`src/rtl/countdown_arbiter.sv`:
```
// Round-robin arbiter sharing one down counter among N_REQ requesters.
// The owner's start value is loaded, counted to zero, and a done pulse is returned.
module countdown_arbiter #(
    parameter int N_REQ = 4,
    parameter int CNT_W = 7
) (
    input  logic                     clk,
    input  logic                     rst_n,
    input  logic [N_REQ-1:0]         req,
    input  logic [N_REQ*CNT_W-1:0]   load_val,
    output logic [N_REQ-1:0]         grant,
    output logic                     busy,
    output logic [CNT_W-1:0]         count,
    output logic [N_REQ-1:0]         done
);

    localparam int PW = (N_REQ > 1) ? $clog2(N_REQ) : 1;

    typedef enum logic [1:0] {
        IDLE   = 2'd0,
        LOAD   = 2'd1,
        COUNT  = 2'd2,
        FINISH = 2'd3
    } state_t;

    state_t              state_reg,  state_next;
    logic [N_REQ-1:0]    grant_reg,  grant_next;
    logic                busy_reg,   busy_next;
    logic [CNT_W-1:0]    count_reg,  count_next;
    logic [N_REQ-1:0]    done_reg,   done_next;
    logic [PW-1:0]       ptr_reg,    ptr_next;
    logic [PW-1:0]       winner_reg, winner_next;

    logic [CNT_W-1:0]    load_slice [N_REQ];
    logic                rr_found;
    logic [PW-1:0]       rr_winner;
    logic [PW-1:0]       rr_idx_w;
    logic [N_REQ-1:0]    rr_onehot;
    int                  rr_idx;
    logic [PW-1:0]       ptr_after;

    generate
        for (genvar gi = 0; gi < N_REQ; gi++) begin : g_slice
            assign load_slice[gi] = load_val[gi*CNT_W +: CNT_W];
        end
    endgenerate

    // Search starts at ptr and wraps, so the first set bit at or after ptr wins.
    always_comb begin
        rr_found  = 1'b0;
        rr_winner = '0;
        rr_idx    = 0;
        rr_idx_w  = '0;
        rr_onehot = '0;
        for (int k = 0; k < N_REQ; k++) begin
            rr_idx = int'(ptr_reg) + k;
            if (rr_idx >= N_REQ) begin
                rr_idx = rr_idx - N_REQ;
            end
            rr_idx_w = PW'(rr_idx);
            if (!rr_found && req[rr_idx_w]) begin
                rr_found  = 1'b1;
                rr_winner = rr_idx_w;
            end
        end
        rr_onehot[rr_winner] = 1'b1;
    end

    assign ptr_after = (winner_reg == PW'(N_REQ - 1)) ? '0 : winner_reg + PW'(1);

    always_comb begin
        state_next  = state_reg;
        grant_next  = grant_reg;
        busy_next   = busy_reg;
        count_next  = count_reg;
        done_next   = done_reg;
        ptr_next    = ptr_reg;
        winner_next = winner_reg;
        case (state_reg)
            IDLE: begin
                if (rr_found) begin
                    winner_next = rr_winner;
                    grant_next  = rr_onehot;
                    busy_next   = 1'b1;
                    state_next  = LOAD;
                end
            end
            LOAD, COUNT: begin
                // A dropped request outranks both loading and completion.
                if (!req[winner_reg]) begin
                    state_next = IDLE;
                    grant_next = '0;
                    busy_next  = 1'b0;
                    count_next = '0;
                    ptr_next   = ptr_after;
                end else if (state_reg == LOAD) begin
                    count_next = load_slice[winner_reg];
                    state_next = COUNT;
                end else if (count_reg != '0) begin
                    count_next = count_reg - CNT_W'(1);
                end else begin
                    done_next[winner_reg] = 1'b1;
                    state_next            = FINISH;
                end
            end
            FINISH: begin
                done_next  = '0;
                grant_next = '0;
                busy_next  = 1'b0;
                ptr_next   = ptr_after;
                state_next = IDLE;
            end
            default: begin
                state_next = IDLE;
            end
        endcase
    end

    always_ff @(posedge clk or negedge rst_n) begin
        if (!rst_n) begin
            state_reg  <= IDLE;
            grant_reg  <= '0;
            busy_reg   <= 1'b0;
            count_reg  <= '0;
            done_reg   <= '0;
            ptr_reg    <= '0;
            winner_reg <= '0;
        end else begin
            state_reg  <= state_next;
            grant_reg  <= grant_next;
            busy_reg   <= busy_next;
            count_reg  <= count_next;
            done_reg   <= done_next;
            ptr_reg    <= ptr_next;
            winner_reg <= winner_next;
        end
    end

    assign grant = grant_reg;
    assign busy  = busy_reg;
    assign count = count_reg;
    assign done  = done_reg;

endmodule

```
`config.mk`:
```
export PLATFORM = asap7
export DESIGN_NAME = countdown_arbiter
export DESIGN_NICKNAME = d
export VERILOG_FILES = /design/src/rtl/countdown_arbiter.sv
export SDC_FILE = /design/constraint.sdc
export NUM_CORES = 1
export LEC_CHECK = 0
export BUFFER_PORTS_ARGS = -buffer_cell BUFx2_ASAP7_75t_R
export CORE_MARGIN = 1
export CORE_UTILIZATION = 54
export CORNER = TC
export CTS_BUF_LIST = BUFx8_ASAP7_75t_R
export DETAILED_ROUTE_END_ITERATION = 8
export GPL_ROUTABILITY_DRIVEN = 1
export PLACE_DENSITY = 0.83
export SYNTH_ARGS = -nofsm -noshare
export SYNTH_HDL_FRONTEND = slang
export SYNTH_SLANG_ARGS = --single-unit
```
`constraint.sdc`:
```
# times in ps, capacitances in fF
create_clock -name clk -period 356 [get_ports clk]
set_input_delay 71.2 -clock clk [delete_from_list [all_inputs] [get_ports clk]]
set_output_delay 71.2 -clock clk [all_outputs]
set_load 5 [all_outputs]
```
==> flow_summary.ini, run 1 <==
[worst_setup_path]
slowest_stage = DFFASRHQNx1
critPathRequiredTime_ps = 382
critical-path-max-stage-delay_ps = 85
path_cells = INVx2 -> OA211x2 -> OR2x2 -> OR3x1 -> OR3x1 -> AOI21x1
cp_common_cell = OR3x1
critPathKind = reg -> reg
startpoint_type = flop
cp.arrival_ps = 333
cp_max_fo = 10
end_kind = flop

[synthesis]
synth_top_area_share_pct = 37.8
netlist_area_sq_um = 22.1
ys_types = 29
yosysMostFrequentCell = INVx1
ys.warnings.count = 1
syn-instance-count = 170
async_flop_share_pct = 100
synth_top_area_cell = DFFASRHQNx1
ys_top_cells_by_area = DFFASRHQNx1 (38%), AO21x1 (7.5%), AND2x2 (6.3%), INVx1 (5.2%), NAND2x1 (4.8%)
synth-seq-area-share_pct = 37.8
yosys-top-cells-count = INVx1 (26), DFFASRHQNx1 (22), AO21x1 (19)
syn_area_per_cell_sq_um = 0.130
ys_ff_latch = 22
synth_top_flop_cell = DFFASRHQNx1

[floorplan]
fp.dieH_um = 8.39
ios = 50
die_area_sq_um = 70.4
core_sq_um = 39.2
fp-row-count = 23
start_util_pct = 56.2
fp.dieW_um = 8.39

[clock_network]
clock_latency_ps = 46
cts-hold-fix-buffers = 0
cts_made_buffers = 3
cts_buffer_depth = 2
cts_max_level = 1
clk_pin_slew_ps = 17
cts_setup_buffers = 0
cts_resized = 0
cts_tree = done
cts.sinks = 22
root_buffer = BUFx8

[layout]
syn_to_final_growth_pct = 27.8
fin_nets = 275
largest_register_ffs = 7
multi_input_comb_area_sq_um = 12.1
ff_latch_area_sq_um = 8.34
drive_gt1_share_pct = 39.2
fin_util_pct = 71.8
final_cells = 286
n_fill_cell = 233
insertedDiodeCount = 0

[timing]
hold_viol_final = 0
fin_crit_sh_pct = 86.2
slew_headroom_pct = 67.8
layout_setup_ws_ps = 49.2
worst_slew_pin_slew_ps = 103
setup_violations = 0
finClkSkew_ps = 2.21
drv_slew = 0
rsz0062_at_grt = false
min_period_ps = 307
timing.setup.tns_ps = 0
fmax_mhz = 3260

[routing]
ant_nets = 0
wl_per_cell_um = 1.62
drtIter0Drc = 71
vias = 1809
drc = 0
wl_um = 462
drtPass1Iterations = 3
viasPerCell = 6.33

[pwr]
vdd_drop_max_v = 0.00655
leakagePower_nw = 18.8
pwr_density_cell_nw_per_um2 = 20300

[global_route]
overflow = 0
grt_max_degree = 23
grt_pass1_wl_um = 778
first_global_vias = 1765
track_usage_pct = 8.85

[job]
drv_cap = 0

[place]
place_congestion = 0.498
pre_cts_ws_ps = 49.3
placed_cells = 282
dp_hpwl_um = 372
numPortBuffers = 49

[status]
outcome = complete, no violations

[worst_hold_path]
hold_path_class = in -> async
## routing by layer
metal	part of all wire [%]	wire length, um	vias up	global-route usage, %
M7	0	0	-	0
M6	0	0	0	0
M5	6.3	29	0	4.41
M4	10	48	31	3.12
M3	47	216	111	17.2
M2	36	167	954	19.0
M1	-	-	713	-
## path summary, 6_finish.rpt
kind                       cells past startpoint  slack, ps          start  endpoint
max                                            6         49  winner_reg[1]   done[1]
min                                            1         39          rst_n  count[2]
max reg2reg                                    6         49  winner_reg[1]   done[1]
min reg2reg                                    1         57       grant[0]  grant[0]
max in group asynchronous                      1        294          rst_n      busy
min in group clk                               1         57       grant[0]  grant[0]
## cell usage in the layout, fill, tap and decap left out, drive strengths merged, types with 2 or more instances in the layout
master and n:
OR2 3, OAI21 4, TIEHI 22, AOI22 2, OAI22 3, OA21 9, AOI21 7, NAND2 12
OR3 8, XNOR2 2, AO222 2, AND3 3, DFFASRHQN 22, NOR2 4, BUF 53, AO32 5
OA211 3, AO221 5, AND2 16, AO21 19, INV 28, AO22 4
## report_power, final
| group | switching, mW | leakage [nW] | total, mW | internal (mW) |
|---|---|---|---|---|
| combinational | 0.194 | 14.4 | 0.365 | 0.171 |
| sequential | 0.0391 | 3.61 | 0.154 | 0.115 |
| clock | 0.0242 | 0.793 | 0.0541 | 0.0299 |
## cell type report
cell class                      count  share of cell area [%]
Multi-Input combinational cell    115                    42.9
Sequential cell                    22                    29.6
Clock inverter                      1                   0.259
Tie cell                           22                    3.41
Timing Repair Buffer               50                    13.0
Clock buffer                        3                    1.86
Tap cell                           46                    4.76
Inverter                           27                    4.24
## worst max-delay path: cells and delay by family (launching register included)
| family | cells | cell delay [ps] |
|---|---|---|
| AO/OA/AOI/OAI | 2 | 62 |
| buffers and inverters | 1 | 31 |
| AND/OR/NAND/NOR | 3 | 109 |
| flip-flops | 1 | 85 |
## metrics by stage
stage,cell area (sq um),hold slack (ps),power (mW)
2_1_floorplan,23.0,50.0,0.465
3_3_place_gp,27.6,57.1,0.516
3_5_place_dp,27.6,57.3,0.520
4_1_cts,28.2,39.7,0.575
5_1_grt,28.2,41.0,0.597
6_report,28.2,38.7,0.573
## logic make-up (layout without fill, tap and decap cells)
| group | count (synthesis) | after routing | share of synthesized area (%) |
|---|---|---|---|
| XOR/XNOR | 2 | 2 | 1.45 |
| other | 1 | 22 | 0.198 |
| AO/OA/AOI/OAI | 64 | 64 | 33.0 |
| AND/OR/NAND/NOR | 48 | 48 | 19.8 |
| buffers and inverters | 32 | 81 | 7.20 |
| flip-flops | 22 | 22 | 37.8 |
| adder cells (fa/ha/maj) | 1 | 1 | 0.595 |
No activity file was read; power rests on OpenSTA's default activity.
==> run 2: changes to the inputs <==
--- a/config.mk
+++ b/config.mk
@@ -7,11 +7,13 @@
 export LEC_CHECK = 0
 export BUFFER_PORTS_ARGS = -buffer_cell BUFx2_ASAP7_75t_R
+export CELL_PAD_IN_SITES_DETAIL_PLACEMENT = 1
+export CELL_PAD_IN_SITES_GLOBAL_PLACEMENT = 1
 export CORE_MARGIN = 1
-export CORE_UTILIZATION = 54
+export CORE_UTILIZATION = 42
 export CORNER = TC
 export CTS_BUF_LIST = BUFx8_ASAP7_75t_R
 export DETAILED_ROUTE_END_ITERATION = 8
 export GPL_ROUTABILITY_DRIVEN = 1
-export PLACE_DENSITY = 0.83
+export PLACE_DENSITY_LB_ADDON = 0.1
 export SYNTH_ARGS = -nofsm -noshare
 export SYNTH_HDL_FRONTEND = slang
==> constraint.sdc (replaced) <==
# times in ps, capacitances in fF
create_clock -name clk -period 356 [get_ports clk]
set_input_delay 53.4 -clock clk [delete_from_list [all_inputs] [get_ports clk]]
set_output_delay 53.4 -clock clk [all_outputs]
set_load 5 [all_outputs]
==> flow_summary.ini, run 2 (synthesis gave the netlist of run 1 again) <==
[timing]
min_period_ps = 305
drv_slew = 0
hold_viol_final = 0
setup_violations = 0
fmax_mhz = 3280
rsz0062_at_grt = false
layout_setup_ws_ps = 51.2
timing.hold.ws_ps = 19.6
worst_slew_pin_slew_ps = 102
finClkSkew_ps = 1.95
slew_headroom_pct = 68.1
fin_crit_sh_pct = 85.6
timing.setup.tns_ps = 0

[worst_setup_path]
cp_max_fo = 10
critPathRequiredTime_ps = 384
startpoint_type = flop
critPathKind = reg -> reg
r2r-start = winner_reg[1]
r2r_end = done[2]
r2r_cells = 6
reg2reg_setup_slack_ps = 51
cp.arrival_ps = 332
end_kind = flop

[worst_hold_path]
hold_path_class = in -> async

[clock_network]
cts-hold-fix-buffers = 0
clk_pin_slew_ps = 17
cts.sinks = 22
clock_latency_ps = 46
cts_made_buffers = 3
cts_buffer_depth = 2
cts_resized = 0
cts_max_level = 1
root_buffer = BUFx8
cts_tree = done
cts_setup_buffers = 0

[floorplan]
die_area_sq_um = 85.5
fp.dieH_um = 9.25
start_util_pct = 43.8
fp.dieW_um = 9.25
fp-row-count = 26
core_sq_um = 50.4
ios = 50

[place]
place_congestion = 0.540
dp_hpwl_um = 446
numPortBuffers = 49
pre_cts_ws_ps = 47.6

[global_route]
first_global_vias = 1956
grt_max_degree = 23
overflow = 0
track_usage_pct = 7.95
grt_pass1_wl_um = 878

[routing]
drtIter0Drc = 47
drc = 0
viasPerCell = 6.42
drtPass1Iterations = 2
vias = 1880
ant_nets = 0
wl_per_cell_um = 1.87
wl_um = 548

[job]
drv_cap = 0

[pwr]
leakagePower_nw = 18.9
pwr_density_cell_nw_per_um2 = 20500
vdd_drop_max_v = 0.00344

[status]
outcome = complete, no violations

[layout]
final_common_cell = BUFx2
fin_nets = 276
most-common-layout-cells = BUFx2 (49), INVx1 (26), DFFASRHQNx1 (22), TIEHIx1 (22), AO21x1 (19)
drive_gt1_share_pct = 39.4
insertedDiodeCount = 0
largest_register_ffs = 7
syn_to_final_growth_pct = 28.9
==> run 2: changes by cell type in the layout (fill, tap and decap cells not counted) <==
cell / previous run / this run
BUFx3: 1 / 2
==> run 2: worst max-delay path, stage by stage (launching register included) <==
cell	delay, ps
DFFASRHQNx1	83
INVx2	31
OA211x2	50
OR2x2	30
OR3x1	42
OR3x1	35
AOI21x1	13
==> run 2: cell type report <==
class	count	area, sq um
clock buffers	3	0.525
clock inverters	1	0.0729
fillers	394	22.0
inverters	27	1.20
multi-input cells	115	12.1
flip-flops and latches	22	8.34
well taps	52	1.52
tie cells	22	0.962
repair buffers	51	3.75
==> run 2: worst max-delay path by stage <==
stage / start / endpoint / slack (ps) / cells past startpoint
final: winner_reg[1] / done[2] / 51 / 6
after global routing: winner_reg[1] / done[3] / 40 / 6
after CTS: winner_reg[1] / done[3] / 51 / 6
after detailed placement: winner_reg[1] / done[3] / 48 / 6
after global placement: winner_reg[1] / done[2] / 55 / 6
after floorplan: winner_reg[1] / done[2] / 67 / 6
==> run 2: stage by stage <==
step / instance area, sq um / total power [mW] / utilization, % / instances
finish: 28.4 / 0.583 / 56.4 / 293
global placement: 27.8 / 0.524 / 55.2 / 289
detailed placement: 27.8 / 0.529 / 55.2 / 289
global route: 28.4 / 0.605 / 56.4 / 293
CTS: 28.4 / 0.584 / 56.4 / 293
floorplan: 23.0 / 0.465 / - / 191
==> run 2: power breakdown <==
group,internal (mW),total [mW],switching (mW)
sequential,0.115,0.150,0.0356
combinational,0.173,0.378,0.204
clock,0.0299,0.0547,0.0248
==> run 2: metal layers <==
| layer | global-route usage [%] | vias up | wire, um |
|---|---|---|---|
| M7 | 0 | - | 0 |
| M6 | 0 | 0 | 0 |
| M5 | 3.65 | 0 | 37 |
| M4 | 2.46 | 44 | 38 |
| M3 | 17.4 | 110 | 282 |
| M2 | 14.9 | 1011 | 190 |
| M1 | - | 715 | - |
==> run 3: changes to the inputs <==
PLACE_DENSITY = 0.95   (was default)
PLACE_DENSITY_LB_ADDON = default   (was 0.1)
==> flow_summary.ini, run 3 (synthesis gave the netlist of run 1 again) <==
[timing]
rsz0062_at_grt = false
setup_violations = 0
fin_crit_sh_pct = 84.9
slew_headroom_pct = 68.2
hold_viol_final = 0
min_period_ps = 302
worst_slew_pin_slew_ps = 102
drv_slew = 0
timing.setup.tns_ps = 0
layout_setup_ws_ps = 53.7
finClkSkew_ps = 2.20
fmax_mhz = 3310

[clock_network]
root_buffer = BUFx8
cts_max_level = 1
clk_pin_slew_ps = 17
cts_made_buffers = 3
clock_latency_ps = 46
cts_setup_buffers = 0
cts_buffer_depth = 2
cts-hold-fix-buffers = 0
cts_tree = done
cts.sinks = 22
cts_resized = 0

[routing]
ant_nets = 0
drc = 0
wl_um = 506
drtPass1Iterations = 4
viasPerCell = 6.10
wl_per_cell_um = 1.73
drtIter0Drc = 33
vias = 1782

[worst_setup_path]
end_kind = flop
r2r_cells = 6
reg2reg_setup_slack_ps = 54
cp.arrival_ps = 329
critPathRequiredTime_ps = 382
r2r_end = done[1]
startpoint_type = flop
r2r-start = winner_reg[1]
critPathKind = reg -> reg
cp_max_fo = 10

[place]
numPortBuffers = 49
dp_hpwl_um = 420
pre_cts_ws_ps = 51.5
place_congestion = 0.540

[global_route]
first_global_vias = 1754
grt_max_degree = 23
grt_pass1_wl_um = 832
track_usage_pct = 7.44
overflow = 0

[layout]
final_common_cell = BUFx2
largest_register_ffs = 7
most-common-layout-cells = BUFx2 (49), INVx1 (26), DFFASRHQNx1 (22), TIEHIx1 (22), AO21x1 (19)
fin_nets = 275
syn_to_final_growth_pct = 28.5
insertedDiodeCount = 0
fin_util_pct = 56.2
drive_gt1_share_pct = 39.2
n_fill_cell = 412

[floorplan]
start_util_pct = 43.8
core_sq_um = 50.4
die_area_sq_um = 85.5
ios = 50
fp.dieH_um = 9.25
fp.dieW_um = 9.25
fp-row-count = 26

[pwr]
vdd_drop_max_v = 0.00453
leakagePower_nw = 18.8
fin_total_pwr_mw = 0.578
pwr_density_cell_nw_per_um2 = 20400

[job]
drv_cap = 0

[status]
outcome = complete, no violations

[worst_hold_path]
hold_path_class = in -> async
## run 3: cell count changes in the layout (fill, tap and decap cells not counted), sizes merged
cell and change:
BUF -1
## run 3: routing by layer
| layer | routed length [um] | vias up | global-route usage [%] |
|---|---|---|---|
| M5 | 32 | 0 | 3.16 |
| M3 | 245 | 115 | 14.7 |
| M4 | 41 | 34 | 1.94 |
| M7 | 0 | - | 0 |
| M6 | 0 | 0 | 0 |
| M1 | - | 713 | - |
| M2 | 186 | 920 | 16.5 |
## run 3: metrics by stage
stage	hold WS [ps]	instance area (sq um)	cells
after CTS	20.5	28.4	292
after global placement	57.2	27.8	288
after floorplan	32.2	23.0	191
after global routing	20.2	28.4	292
after detailed placement	57.3	27.8	288
final	17.6	28.4	292
## run 3: cell type report
| class | instances | area (sq um) | area share, % |
|---|---|---|---|
| clock inverter | 1 | 0.0729 | 0.257 |
| clock buffer | 3 | 0.525 | 1.85 |
| sequential | 22 | 8.34 | 29.4 |
| inverter | 27 | 1.20 | 4.22 |
| tie | 22 | 0.962 | 3.39 |
| timing repair buffer | 50 | 3.66 | 12.9 |
| tap | 52 | 1.52 | 5.35 |
| multi-input combinational | 115 | 12.1 | 42.6 |
## run 3: worst max-delay path by stage
stage,slack (ps),from,depth (start not counted),end
6_report,54,winner_reg[1],6,done[1]
3_5_place_dp,52,winner_reg[1],6,done[2]
3_3_place_gp,55,winner_reg[1],6,done[2]
4_1_cts,53,winner_reg[1],6,done[1]
2_1_floorplan,67,winner_reg[1],6,done[2]
5_1_grt,44,winner_reg[1],6,done[1]
## run 3: report_power, final
| group | internal [mW] | switching [mW] |
|---|---|---|
| registers | 0.115 | 0.0395 |
| clock network | 0.0299 | 0.0247 |
| logic | 0.171 | 0.197 |
| total | 0.316 | 0.262 |
## run 3: critical path, cell delays in order, from the launching register on
cell	delay [ps]
DFFASRHQNx1	84
INVx2	31
OA211x2	49
OR2x2	30
OR3x1	41
OR3x1	34
AOI21x1	12
